$ cat src/rtl/ci_master_sequencer.sv
// Initiator for the multicycle custom-instruction interface: accepts operand triples on a
// valid/ready stream, issues one instruction per triple, and returns the result and latency.
// Optional watchdog: define CI_TIMEOUT_EN to end a stalled WAIT after TIMEOUT_CYCLES.
module ci_master_sequencer #(
    parameter int DATA_W         = 32,
    parameter int N_W            = 2,
    parameter int LAT_W          = 16,
    parameter int TIMEOUT_CYCLES = 1024
) (
    input  logic              clk,
    input  logic              rst,

    input  logic              in_valid,
    output logic              in_ready,
    input  logic [DATA_W-1:0] in_a,
    input  logic [DATA_W-1:0] in_b,
    input  logic [DATA_W-1:0] in_c,
    input  logic [N_W-1:0]    in_n,

    output logic              ci_clk_en,
    output logic              ci_start,
    output logic [DATA_W-1:0] ci_dataa,
    output logic [DATA_W-1:0] ci_datab,
    output logic [DATA_W-1:0] ci_datac,
    output logic [N_W-1:0]    ci_n,
    input  logic              ci_done,
    input  logic [DATA_W-1:0] ci_result,

    output logic              out_valid,
    input  logic              out_ready,
    output logic [DATA_W-1:0] out_result,
    output logic [LAT_W-1:0]  out_latency,
    output logic              out_timeout,
    output logic              busy
);

    typedef enum logic [1:0] {
        S_IDLE  = 2'd0,
        S_ISSUE = 2'd1,
        S_WAIT  = 2'd2,
        S_HOLD  = 2'd3
    } state_t;

    state_t            r_state;
    state_t            w_next_state;

    logic [DATA_W-1:0] r_dataa;
    logic [DATA_W-1:0] r_datab;
    logic [DATA_W-1:0] r_datac;
    logic [N_W-1:0]    r_n;
    logic [LAT_W-1:0]  r_lat;
    logic [DATA_W-1:0] r_out_result;
    logic [LAT_W-1:0]  r_out_latency;

    logic [LAT_W-1:0]  w_lat_inc;
    logic              w_accept;
    logic              w_done_hit;
    logic              w_timeout_hit;
    logic              w_out_hs;

    assign w_accept   = (r_state == S_IDLE) && in_valid;
    assign w_done_hit = (r_state == S_WAIT) && ci_done;
    assign w_out_hs   = (r_state == S_HOLD) && out_ready;

    // Saturate rather than wrap so a very slow slave can never report a short latency.
    assign w_lat_inc = (&r_lat) ? r_lat : r_lat + LAT_W'(1);

`ifdef CI_TIMEOUT_EN
    localparam logic [LAT_W-1:0]  TIMEOUT_LAT = LAT_W'(TIMEOUT_CYCLES);
    localparam logic [DATA_W-1:0] QNAN        = DATA_W'(32'h7FC0_0000);

    logic r_out_timeout;

    // A done arriving in the limit cycle wins, so the watchdog is masked by ci_done.
    assign w_timeout_hit = (r_state == S_WAIT) && !ci_done && (r_lat >= TIMEOUT_LAT);

    always_ff @(posedge clk) begin
        if (rst) begin
            r_out_timeout <= 1'b0;
        end else if (w_done_hit) begin
            r_out_timeout <= 1'b0;
        end else if (w_timeout_hit) begin
            r_out_timeout <= 1'b1;
        end
    end

    assign out_timeout = r_out_timeout;
`else
    assign w_timeout_hit = 1'b0;
    assign out_timeout   = 1'b0;
`endif

    // NOTE: sequential state uses non-blocking assignments so every flop samples pre-edge values.
    always_ff @(posedge clk) begin
        if (rst) begin
            r_state <= S_IDLE;
        end else begin
            r_state <= w_next_state;
        end
    end

    // NOTE: the default assignment on entry keeps this block purely combinational (no latch).
    always_comb begin
        w_next_state = r_state;
        case (r_state)
            S_IDLE:  if (w_accept) w_next_state = S_ISSUE;
            S_ISSUE: w_next_state = S_WAIT;
            S_WAIT:  if (w_done_hit || w_timeout_hit) w_next_state = S_HOLD;
            S_HOLD:  if (w_out_hs) w_next_state = S_IDLE;
            default: w_next_state = S_IDLE;
        endcase
    end

    always_comb begin
        in_ready  = 1'b0;
        ci_start  = 1'b0;
        ci_clk_en = 1'b0;
        out_valid = 1'b0;
        busy      = 1'b1;
        case (r_state)
            S_IDLE: begin
                in_ready = !rst;
                busy     = 1'b0;
            end
            S_ISSUE: begin
                ci_start  = 1'b1;
                ci_clk_en = 1'b1;
            end
            S_WAIT:  ci_clk_en = 1'b1;
            S_HOLD:  out_valid = 1'b1;
            default: busy = 1'b1;
        endcase
    end

    // Operands load only in IDLE, so they stay stable from ISSUE through HOLD.
    always_ff @(posedge clk) begin
        if (rst) begin
            r_dataa       <= '0;
            r_datab       <= '0;
            r_datac       <= '0;
            r_n           <= '0;
            r_lat         <= '0;
            r_out_result  <= '0;
            r_out_latency <= '0;
        end else begin
            if (w_accept) begin
                r_dataa <= in_a;
                r_datab <= in_b;
                r_datac <= in_c;
                r_n     <= in_n;
                r_lat   <= LAT_W'(1);
            end else if ((r_state == S_ISSUE) || (r_state == S_WAIT)) begin
                r_lat <= w_lat_inc;
            end

            if (w_done_hit) begin
                r_out_result  <= ci_result;
                r_out_latency <= r_lat;
            end
`ifdef CI_TIMEOUT_EN
            else if (w_timeout_hit) begin
                r_out_result  <= QNAN;
                r_out_latency <= TIMEOUT_LAT;
            end
`endif
        end
    end

    assign ci_dataa    = r_dataa;
    assign ci_datab    = r_datab;
    assign ci_datac    = r_datac;
    assign ci_n        = r_n;
    assign out_result  = r_out_result;
    assign out_latency = r_out_latency;

endmodule
$ cat config.mk
export PLATFORM = asap7
export DESIGN_NAME = ci_master_sequencer
export DESIGN_NICKNAME = d
export VERILOG_FILES = /design/src/rtl/ci_master_sequencer.sv
export SDC_FILE = /design/constraint.sdc
export NUM_CORES = 1
export LEC_CHECK = 0
export BUFFER_PORTS_ARGS = -buffer_cell BUFx4_ASAP7_75t_R
export CORE_ASPECT_RATIO = 1.25
export CORE_MARGIN = 1.5
export CORE_UTILIZATION = 54
export CORNER = BC
export CTS_CLUSTER_SIZE = 30
export DETAILED_ROUTE_END_ITERATION = 6
export GPL_TIMING_DRIVEN = 0
export PLACE_DENSITY = 0.95
export SLEW_MARGIN = 40
export SYNTH_ARGS = -nofsm -noshare
export SYNTH_HDL_FRONTEND = slang
export SYNTH_SLANG_ARGS = --single-unit
$ cat constraint.sdc
# times in ps, capacitances in fF
create_clock -name clk -period 340 [get_ports clk]
set_clock_uncertainty 15 [all_clocks]
set_input_delay 34 -clock clk [delete_from_list [all_inputs] [get_ports clk]]
set_output_delay 34 -clock clk [all_outputs]
set_load 5 [all_outputs]
Yosys cells after proc, flatten, opt, wreduce, memory -nomap -nowiden
Index checks and enable logic that the tools add are counted.
W data, S select, Z words.
{ "totals": {"regBits": 164, "wordCells": 43, "output_inout_bits": 152} }
{ "op_classes": {"n_addsub": 1, "mux": 12, "eq_ne": 7, "reduce_logical": 13, "bitwise": 1} }
{ "op_table": {"columns": ["cell", "count"], "rows": [
  ["$add A16 B1 Y16 const B", 1],
  ["$reduce_and A16 Y1", 1],
  ["$mux W1", 8],
  ["$ne A2 B2 Y1 const B", 4],
  ["$pmux W2 S4", 1],
  ["$mux W2", 3],
  ["$eq A2 B2 Y1 const B", 2],
  ["$reduce_and A2 Y1", 2],
  ["$reduce_or A2 Y1", 2],
  ["$logic_and A1 B1 Y1", 3],
  ["$reduce_and A3 Y1", 1],
  ["$eq A2 B1 Y1 const B", 1],
  ["$logic_not A2 Y1", 1],
  ["$reduce_bool A2 Y1", 1],
  ["$logic_not A1 Y1", 1],
  ["$logic_or A1 B1 Y1", 1],
  ["$not A1 Y1", 1]
]} }

Logic depth before layout (Yosys ltp)
Gate-level depths: netlist of the first run.
{ "depth": {"word_depth": 4, "mapped_depth": 7, "ltp_nobuf": 5} }

Worst setup path before layout of the first run
Ideal clock, no wire load.
{ "synth_path": {"path_type": "register to register", "from": "register r_lat[0]", "to": "register r_lat[14]", "t_arrival_ps": 190.9, "required_time_ps": 310.1, "stages_incl_launch_ff": 6, "path_buffers": 0, "setup_ps": 14.9, "slack_ps": 119.2, "path_cell_list": "DFFHQNx1 OR4x1 OR3x2 OR5x1 XOR2x2 AND2x4"} }
{ "synth_via": {"elab_chain_cells": 3, "word_cells_on_any_way": 4, "classes_between": "1 x add/sub; 1 x bitwise; 2 x reduce/logical"} }
{ "synth_lines": {"columns": ["element", "line", "text"], "rows": [
  ["from (decl)", "51", "logic [LAT_W-1:0] r_lat;"],
  ["from (signal assigned)", "153", "r_lat <= w_lat_inc;"],
  ["parallel branches: the longest is 3 deep, another holds $add A16 B1 Y16", null, null]
]} }
Several ways; the timed one is not identified.
A chain may end at the register's enable or synchronous reset.

Worst setup path in the final report of the first run
{ "layout_path": {"from": "register r_state[1]", "to": "output port in_ready"} }
{ "layout_via": {"elab_chain_cells": 2} }
{ "layout_lines": {"columns": ["element", "line", "text"], "rows": [
  ["from (decl)", "44", "state_t r_state;"],
  ["from (signal assigned)", "98", "r_state <= w_next_state;"],
  ["$logic_not A2 Y1", "120", "case (r_state)"],
  ["$mux W1", "120", null],
  ["to (decl)", "14", "output logic in_ready,"]
]} }
Every way passes these cells.

==> flow_summary.json, run 1 <==
{
  "drc": 0,
  "seqPwrFrac_pct": 39.1,
  "cts_buffers": 17,
  "ys_ff_latch": 164,
  "placementRows": 54,
  "yosys-top-cells-area": "DFFHQNx1 50%, OA211x2 18%, OR3x1 9.1%",
  "avgRoutedWirePerCell_um": 2.35,
  "tritoncts": "built",
  "rsz0062_at_grt": "no",
  "tns_ps": 0,
  "grt_pass1_vias": 8650,
  "numPortBuffers": 285,
  "critPathCaptureType": "primary output",
  "yosys_warnings": 1,
  "p_per_area_mw_per_mm2": 14800,
  "slowest_delay_ps": 35,
  "cts_root_buf": "BUFx4",
  "netlist_area_um2": 96.4,
  "grt_max_degree": 17,
  "num-fill-cells": 604,
  "period_share_pct": 79.4,
  "finalHoldViolCount": 0,
  "drt_iter0_drc": 212,
  "netlist_top_cells_count": "164 x DFFHQNx1, 156 x INVx1, 147 x OA211x2",
  "core_area_um2": 174,
  "synth_top_area_share_pct": 49.6,
  "synth_most_common_cell": "DFFHQNx1",
  "synth-main-ff-cell": "DFFHQNx1",
  "switchingPower_uw": 615,
  "clk_pin_slew_ps": 15,
  "leakage_uw": 0.0970,
  "hold_path.class": "in2reg",
  "cts.htree.levels": 4,
  "viasPerCell": 6.88,
  "area_growth_pct": 50.3,
  "hpwl_mm": 2.05,
  "path_buf_inv": 3,
  "r2r_cells": 5,
  "pwr-share-clk_pct": 34.7,
  "clockBufferDepth": 2,
  "route.m3.wl_mm": 1.59,
  "total_power_uw": 2140,
  "die_y_um": 17.9,
  "worstPathMaxFanout": 10,
  "drive_gt1_share_pct": 60.0,
  "finalCriticalPeriod_ps": 270,
  "syn-num-nets": 880,
  "drt_wl_total_mm": 3.07,
  "clock_sinks": 164,
  "worst_pin_slew_ps": 65.4,
  "path_delay_family": "buffers and inverters",
  "initial_utilization_pct": 55.4,
  "grt_usage_pct": 13.5,
  "p_sw_share_pct": 28.7,
  "ys_async_sr_fraction_pct": 0,
  "slew_headroom_pct": 79.6,
  "p_int_uw": 1530,
  "nets": 1319,
  "cts_setup_buffers": 0,
  "setup_violations": 0,
  "whs_path_depth": 4,
  "syn_area_per_cell_um2": 0.129,
  "die-width_um": 15.0,
  "routabilityCongestion": 0.572,
  "wl_m2_um": 923,
  "drt-pass1-iter-count": 4,
  "diodes": 0,
  "cpMaxStageDelayCell": "DFFHQNx1",
  "top_level_ports": 287,
  "cp.arrival_ps": 221,
  "crit_chain": "BUFx3, NAND2x1, BUFx2, NOR2x1, BUFx4",
  "start_kind": "flop",
  "netlist-cell-type-count": 28,
  "clock.fmax_ghz": 3.71,
  "wl_m4_um": 342,
  "drtAntennaViolNets": 0,
  "yosys.area.top_type": "DFFHQNx1",
  "vias": 8978,
  "synth-seq-area-share_pct": 49.6,
  "crit_required_ps": 291,
  "worstSkewPairLatency_ps": 63,
  "postSynthCellCount": 745,
  "comb_power_share_pct": 26.2,
  "grt_pass1_wl_mm": 4.61,
  "ir_drop_mv": 5.54,
  "design.die.area_um2": 268,
  "worst-setup-path-type": "reg2out",
  "slew_violations": 0,
  "drv_cap": 0,
  "run_status": "completed",
  "grt-ovfl-total": 0,
  "crit_cells": 5
}
==> metrics by stage <==
| step | hold slack [ps] | setup WS (ps) | std cells | utilization (%) | area (um^2) |
|---|---|---|---|---|---|
| 6_report | 4.19 | 70.1 | 1305 | 83.3 | 145 |
| 3_3_place_gp | 24.9 | 113 | 1138 | 74.0 | 129 |
| 2_1_floorplan | 23.4 | 119 | 745 | - | 96.4 |
| 5_1_grt | 1.78 | 61.1 | 1305 | 83.3 | 145 |
| 4_1_cts | 0.116 | 71.2 | 1304 | 83.3 | 145 |
| 3_5_place_dp | 25.6 | 111 | 1138 | 74.0 | 129 |
==> repair_timing <==
item / 4_1_cts / 5_1_grt
hold buffers: 134 / 1
endpoints found under the hold margin: 136 / 1
resized for setup: 0 / 0
endpoints found under the setup margin: 0 / 0
==> cell type report <==
type,count,area [um^2],share of cell area (%)
flip-flops and latches,164,47.8,33.0
repair buffers,420,38.9,26.9
multi-input cells,360,36.9,25.5
inverters,156,6.82,4.71
clock buffers,23,4.94,3.41
plain buffers,64,4.81,3.32
well taps,108,3.15,2.17
clock inverters,9,1.52,1.05
tie cells,1,0.0437,0.0302
==> flip-flops by register name, summed over array words and instances, names as in the netlist <==
register     flops
ci_dataa        32
ci_datab        32
ci_datac        32
out_result      32
out_latency     16
r_lat           16
ci_n             2
r_state          2
==> worst paths after layout <==
kind	start	end	slack, ps
hold / removal	rst	r_lat[1]	4
hold reg to reg	r_lat[15]	r_lat[15]	25
setup / recovery	r_state[1]	in_ready	70
setup reg to reg	r_lat[0]	r_lat[14]	111
==> layer usage <==
metal  vias up  global-route usage, %  part of all wire, %
M1        3342                      -                    -
M2        4672                   25.2                   30
M3         760                   30.2                   52
M4         204                   4.71                   11
M5           0                   5.28                  6.7
M6           0                      0                    0
M7           -                      0                    0
==> cell usage in the layout (no fill, tap or decap), types with 2 or more instances in the layout <==
master	synthesis	routed
OR2x2	33	33
BUFx4f	1	3
OR4x2	2	2
OR4x1	6	6
NOR2x1	7	7
OA211x2	147	147
BUFx12	0	2
OR3x1	100	100
DFFHQNx1	164	164
OR3x2	2	2
NAND2x1	20	20
BUFx4	0	286
AND3x1	9	9
INVx1	156	156
OA21x2	3	3
BUFx2	60	195
XOR2x2	5	5
INVx3	0	2
BUFx10	0	16
CKINVDCx5p33	0	3
INVx5	0	4
BUFx24	0	2
AO21x1	5	5
OAI21x1	7	7
BUFx3	2	2
AOI21x1	2	2
AND2x2	6	6
==> cells by family (layout without fill, tap and decap cells) <==
| family | after synthesis | count (layout) | synth area share, % |
|---|---|---|---|
| compound gates | 164 | 164 | 19.6 |
| buf+inv | 220 | 672 | 12.1 |
| flops | 164 | 164 | 49.6 |
| other cells | 1 | 1 | 0.0454 |
| simple gates | 189 | 189 | 17.5 |
| xor+xnor | 7 | 7 | 1.18 |
==> worst min-delay path, cell delays in order <==
cell and delay [ps]:
BUFx2 10, BUFx4 18, NOR2x1 16, AND3x1 15
==> power groups by stage <==
| stage | clock network [uW] | logic [uW] | registers (uW) |
|---|---|---|---|
| global placement | 0 | 511 | 858 |
| floorplan | 0 | 320 | 857 |
| finish | 742 | 560 | 838 |
| global route | 763 | 576 | 840 |
| detailed placement | 0 | 515 | 859 |
| CTS | 737 | 553 | 837 |
Note: power is estimated with default switching activity, not from simulation.
==> inputs of run 2 (changes only) <==
--- a/config.mk
+++ b/config.mk
@@ -8,12 +8,12 @@
 export BUFFER_PORTS_ARGS = -buffer_cell BUFx4_ASAP7_75t_R
 export CORE_ASPECT_RATIO = 1.25
 export CORE_MARGIN = 1.5
-export CORE_UTILIZATION = 54
+export CORE_UTILIZATION = 51
 export CORNER = BC
 export CTS_CLUSTER_SIZE = 30
 export DETAILED_ROUTE_END_ITERATION = 6
 export GPL_TIMING_DRIVEN = 0
-export PLACE_DENSITY = 0.95
+export PLACE_DENSITY = 0.92
 export SLEW_MARGIN = 40
 export SYNTH_ARGS = -nofsm -noshare
 export SYNTH_HDL_FRONTEND = slang
==> constraint.sdc (replaced) <==
# times in ps, capacitances in fF
create_clock -name clk -period 270 [get_ports clk]
set_clock_uncertainty 15 [all_clocks]
set_input_delay 27 -clock clk [delete_from_list [all_inputs] [get_ports clk]]
set_output_delay 27 -clock clk [all_outputs]
set_load 5 [all_outputs]
==> run 2 against run 1 <==
  * Sequential share of layout area is 1.6 points lower
  * Hold slack worse by 2.6 ps
  * Register-to-register slack worse by 69 ps
  * Die area is 4.8% higher
  * Sequential cell count stayed put
  * Global-route usage is 0.090 points lower
  * Count of clock-buffer cells in the layout is 2 higher
  * Critical path depth stayed put
  * Core utilization is 1.2 points lower
  * Cell area is 5.0% higher
==> flow_summary.json, run 2 (synthesis results as in run 1) <==
{
  "reg2reg_from": "r_lat[0]",
  "total_power_uw": 2750,
  "cts.htree.levels": 4,
  "path_delay_family": "buffers and inverters",
  "tns_ps": 0,
  "placed_area_um2": 129,
  "slowest_delay_ps": 36,
  "whs_path_depth": 4,
  "cts_setup_buffers": 0,
  "worst-setup-path-type": "reg2out",
  "clockBufferDepth": 2,
  "clock.fmax_ghz": 3.85,
  "num-fill-cells": 671,
  "initial_utilization_pct": 52.0,
  "clock_sinks": 164,
  "vias": 9598,
  "top_level_ports": 287,
  "critPathCaptureType": "primary output",
  "drc": 0,
  "numPortBuffers": 285,
  "finalHoldViolCount": 0,
  "drive_gt1_share_pct": 63.2,
  "grt-ovfl-total": 0,
  "path_buf_inv": 3,
  "core_area_um2": 185,
  "crit_required_ps": 228,
  "slew_violations": 0,
  "viasPerCell": 6.81,
  "final_cell_mix": "299 x BUFx2, 286 x BUFx4, 164 x DFFHQNx1, 156 x INVx1, 147 x OA211x2",
  "drv_cap": 0,
  "worstSkewPairLatency_ps": 64,
  "drtAntennaViolNets": 0,
  "reg2reg_setup_slack_ps": 41,
  "final_area_um2": 152,
  "area_growth_pct": 57.8,
  "worst_pin_slew_ps": 48.1,
  "clk_pin_slew_ps": 15,
  "r2r_cells": 5,
  "finalCriticalPeriod_ps": 260,
  "multi_input_area_um2": 37.0,
  "slew_headroom_pct": 85.0,
  "cts_buffers": 17,
  "cpMaxStageDelayCell": "DFFHQNx1",
  "tritoncts": "built",
  "crit_chain": "BUFx3, NAND2x2, BUFx2, NOR2x1, BUFx4",
  "hold_path.class": "in2reg",
  "wl_m4_um": 388,
  "period_share_pct": 96.3,
  "hold_end": "out_result[25]",
  "diodes": 0,
  "p_per_area_mw_per_mm2": 18000,
  "grt_usage_pct": 13.4,
  "drt-pass1-iter-count": 5,
  "final_common_cell": "BUFx2",
  "worstPathMaxFanout": 10,
  "drt_wl_total_mm": 3.38,
  "final_util_pct": 82.1,
  "seqCellArea_um2": 47.8,
  "cp.arrival_ps": 218,
  "layout.cells.non_filler": 1410,
  "cts_root_buf": "BUFx4",
  "nets": 1421,
  "start_kind": "flop",
  "grt_pass1_wl_mm": 4.74,
  "run_status": "completed",
  "avgRoutedWirePerCell_um": 2.40,
  "dpl.cell_count": 1142,
  "placementRows": 56,
  "route.m3.wl_mm": 1.78,
  "setup_violations": 0,
  "hpwl_mm": 2.07,
  "grt_max_degree": 17,
  "rsz0062_at_grt": "no",
  "grt_pass1_vias": 8836,
  "die-width_um": 15.3,
  "leakage_uw": 0.102,
  "wl_m2_um": 945,
  "drt_iter0_drc": 172,
  "r2r-end": "r_lat[14]",
  "routabilityCongestion": 0.574,
  "ir_drop_mv": 6.48,
  "design.die.area_um2": 281,
  "die_y_um": 18.4,
  "hp-start": "ci_result[25]"
}
## run 2: changes by cell type in the layout (fill, tap and decap cells not counted), sizes merged
cell,previous run,this run
BUF,507,611
CKINVDC,3,1
INV,162,161
## run 2: stage by stage
step / hold slack, ps / worst slack, ps
6_report: 1.60 / 10.1
4_1_cts: 0.0379 / 8.08
2_1_floorplan: 18.4 / 49.2
3_3_place_gp: 24.9 / 42.9
5_1_grt: -0.376 / 1.34
3_5_place_dp: 26.2 / 40.3
## run 2: layout make-up
| type | count | area share, % |
|---|---|---|
| plain buffers | 64 | 3.16 |
| clock buffers | 25 | 3.48 |
| clock inverters | 6 | 0.527 |
| inverters | 156 | 4.48 |
| multi-input cells | 360 | 24.3 |
| flip-flops and latches | 164 | 31.4 |
| well taps | 112 | 2.15 |
| tie cells | 1 | 0.0287 |
| repair buffers | 522 | 30.5 |
## run 2: report_power, final
group	total, uW	switching, uW	internal [uW]
Clock	947	381	566
Combinational	744	365	379
Sequential	1060	28.0	1030
Total	2750	775	1970
## run 2: timing repair
item | 4_1_cts | 5_1_grt
endpoints found under the setup margin | 0 | 2
hold buffers | 180 | 57
gates resized for setup | 0 | 1
endpoints found under the hold margin | 136 | 57
## run 2: worst max-delay path by stage
stage                          start        end  slack [ps]  depth (start not counted)
after floorplan             r_lat[0]  r_lat[14]          49                          5
after global placement      r_lat[0]  r_lat[14]          43                          5
after detailed placement    r_lat[0]  r_lat[14]          40                          5
after CTS                 r_state[1]   in_ready           8                          5
after global routing      r_state[1]   in_ready           1                          5
final                     r_state[1]   in_ready          10                          5
## run 2: worst reg2reg max path: cells and delay by family (launching register included)
family | cells | stage delay (ps)
flops | 1 | 51
simple gates | 4 | 127
xor+xnor | 1 | 28
## run 2: layer usage
| metal | vias up | global-route usage [%] | part of all wire, % |
|---|---|---|---|
| M1 | 3545 | - | - |
| M2 | 4921 | 24.0 | 28 |
| M3 | 894 | 29.6 | 53 |
| M4 | 236 | 5.02 | 11 |
| M5 | 2 | 6.49 | 7.7 |
| M6 | 0 | 0 | 0 |
| M7 | - | 0 | 0 |
==> inputs of run 3 (changes only) <==
--- a/config.mk
+++ b/config.mk
@@ -5,15 +5,16 @@
 export SDC_FILE = /design/constraint.sdc
 export NUM_CORES = 1
 export LEC_CHECK = 0
-export BUFFER_PORTS_ARGS = -buffer_cell BUFx4_ASAP7_75t_R
 export CORE_ASPECT_RATIO = 1.25
 export CORE_MARGIN = 1.5
-export CORE_UTILIZATION = 51
+export CORE_UTILIZATION = 60
 export CORNER = BC
 export CTS_CLUSTER_SIZE = 30
 export DETAILED_ROUTE_END_ITERATION = 6
+export DONT_BUFFER_PORTS = 1
 export GPL_TIMING_DRIVEN = 0
-export PLACE_DENSITY = 0.92
+export PLACE_DENSITY = 0.88
+export SKIP_LAST_GASP = 1
 export SLEW_MARGIN = 40
 export SYNTH_ARGS = -nofsm -noshare
 export SYNTH_HDL_FRONTEND = slang
==> run 3 against run 2 <==
  * The flow now finishes with violations (negative hold slack)
  * Count of clock-buffer cells in the layout is 2 lower
  * Core utilization is 2.1 points higher
  * Global-route usage is 0.055 points lower
  * Hold slack worse by 24 ps
  * Via count is 2.0% lower
  * Cell count is 9.9% lower
  * Combinational power is 14% lower
  * Critical endpoint unchanged
  * Setup slack better by 6.3 ps
  * First-iteration DRC count is 62% higher
  * Sequential power hardly changed
  * Routed wire length is 2.7% higher
  * Cell area is 12% lower
==> flow_summary.json, run 3 (synthesis results as in run 1) <==
{
  "setup_violations": 0,
  "p_sw_share_pct": 30.1,
  "reg2reg_from": "r_state[0]",
  "core_area_um2": 158,
  "finalHoldViolCount": 5,
  "grt-ovfl-total": 0,
  "worst_hold_slack_ps": -22.9,
  "final_cell_mix": "451 x BUFx2, 164 x DFFHQNx1, 156 x INVx1, 147 x OA211x2, 100 x OR3x1",
  "viasPerCell": 7.40,
  "hpwl_mm": 1.87,
  "slew_headroom_pct": 85.3,
  "clock_sinks": 164,
  "placementRows": 52,
  "worst-setup-path-type": "reg2out",
  "final_common_cell": "BUFx2",
  "grt_pass1_vias": 7641,
  "drt-pass1-iter-count": 4,
  "start_kind": "flop",
  "ir_drop_mv": 12.6,
  "cts.htree.levels": 4,
  "drv_cap": 0,
  "hold_path.class": "in2reg",
  "vias": 9403,
  "use_m3_pct": 27.7,
  "run_status": "finished, violations left",
  "r2r_cells": 9,
  "drtAntennaViolNets": 0,
  "worstPathMaxFanout": 10,
  "whs_path_depth": 2,
  "grt_pass1_wl_mm": 4.17,
  "grt_usage_pct": 13.3,
  "cts_root_buf": "BUFx4",
  "gr-max-usage-layer": "M3",
  "period_share_pct": 93.9,
  "cp.arrival_ps": 212,
  "cts_setup_buffers": 0,
  "p_int_uw": 1820,
  "violations": "negative hold slack",
  "critPathCaptureType": "primary output",
  "drc": 0,
  "hold_end": "ci_dataa[18]",
  "leakage_uw": 0.0908,
  "comb_power_share_pct": 24.6,
  "tritoncts": "built",
  "drive_gt1_share_pct": 59.0,
  "diodes": 0,
  "numPortBuffers": 0,
  "rsz0062_at_grt": "no",
  "avgRoutedWirePerCell_um": 2.73,
  "pwr-share-clk_pct": 34.6,
  "nets": 1289,
  "reg2reg_setup_slack_ps": 30,
  "final_area_um2": 133,
  "die-width_um": 14.3,
  "design.die.area_um2": 246,
  "tns_ps": 0,
  "use_m4_pct": 6.41,
  "grt_use_m2_pct": 23.4,
  "r2r-end": "out_result[19]",
  "seqPwrFrac_pct": 40.8,
  "drt_iter0_drc": 279,
  "switchingPower_uw": 780,
  "drt_wl_total_mm": 3.47,
  "initial_utilization_pct": 60.9,
  "num-fill-cells": 484,
  "top_level_ports": 287,
  "finalCriticalPeriod_ps": 254,
  "worstSkewPairLatency_ps": 62,
  "clock.fmax_ghz": 3.94,
  "p_per_area_mw_per_mm2": 19400,
  "die_y_um": 17.2,
  "clk_pin_slew_ps": 14,
  "worst_pin_slew_ps": 47.1,
  "placed_area_um2": 99.5,
  "crit_required_ps": 228,
  "routabilityCongestion": 0.567,
  "clockBufferDepth": 2,
  "cts_buffers": 17,
  "slew_violations": 0,
  "area_growth_pct": 38.4,
  "hp-start": "in_a[18]",
  "grt_max_degree": 17
}
run 3: worst max path at each step:
stage | from | to | depth (start not counted)
final | r_state[1] | in_ready | 4
after global routing | r_state[1] | in_ready | 4
after CTS | r_state[1] | in_ready | 4
after detailed placement | r_lat[0] | r_lat[14] | 5
after global placement | r_lat[0] | r_lat[14] | 5
after floorplan | r_lat[0] | r_lat[14] | 5
run 3: per-stage QoR:
stage	cells	power, uW	util [%]	hold slack, ps	worst slack (ps)
2_1_floorplan	745	1480	-	18.4	49.2
3_3_place_gp	849	1520	62.8	19.0	42.7
3_5_place_dp	849	1530	62.8	20.1	40.2
4_1_cts	1057	2470	74.4	-27.4	5.13
5_1_grt	1270	2630	84.2	-26.2	12.4
6_report	1270	2600	84.2	-22.9	16.3
run 3: layer usage:
metal  share of wire (%)  vias up  wire length, um
M2                    25     4754              858
M5                   8.6        4              298
M3                    52     1092             1790
M6                     0        2                0
M4                    15      269              521
M1                     -     3282                -
M7                 0.058        -                2
run 3: layout make-up:
class                      instances  area (um^2)  share of cell area, %
tap                              104         3.03                   2.27
clock inverter                     8        0.729                  0.546
sequential                       164         47.8                   35.8
timing repair buffer             390         28.4                   21.3
tie                                1       0.0437                 0.0328
buffer                            64         4.81                   3.60
clock buffer                      23         4.78                   3.58
multi-input combinational        360         37.0                   27.7
inverter                         156         6.82                   5.11
run 3: timing repair:
action | in CTS | in global routing
endpoints found under the setup margin | 0 | 1
gates resized for setup | 0 | 1
endpoints found under the hold margin | 148 | 76
hold buffers | 177 | 213
run 3: power by group through the flow:
stage | clock network [uW] | logic, uW | registers, uW
after floorplan | 0 | 402 | 1080
final | 898 | 639 | 1060
after global placement | 0 | 440 | 1080
after detailed placement | 0 | 447 | 1080
after CTS | 884 | 529 | 1050
after global routing | 918 | 652 | 1060
run 3: critical path, stage by stage (launching register included):
cell	delay [ps]
DFFHQNx1	36
BUFx3	21
NAND2x2	24
BUFx2	36
NOR2x1	28
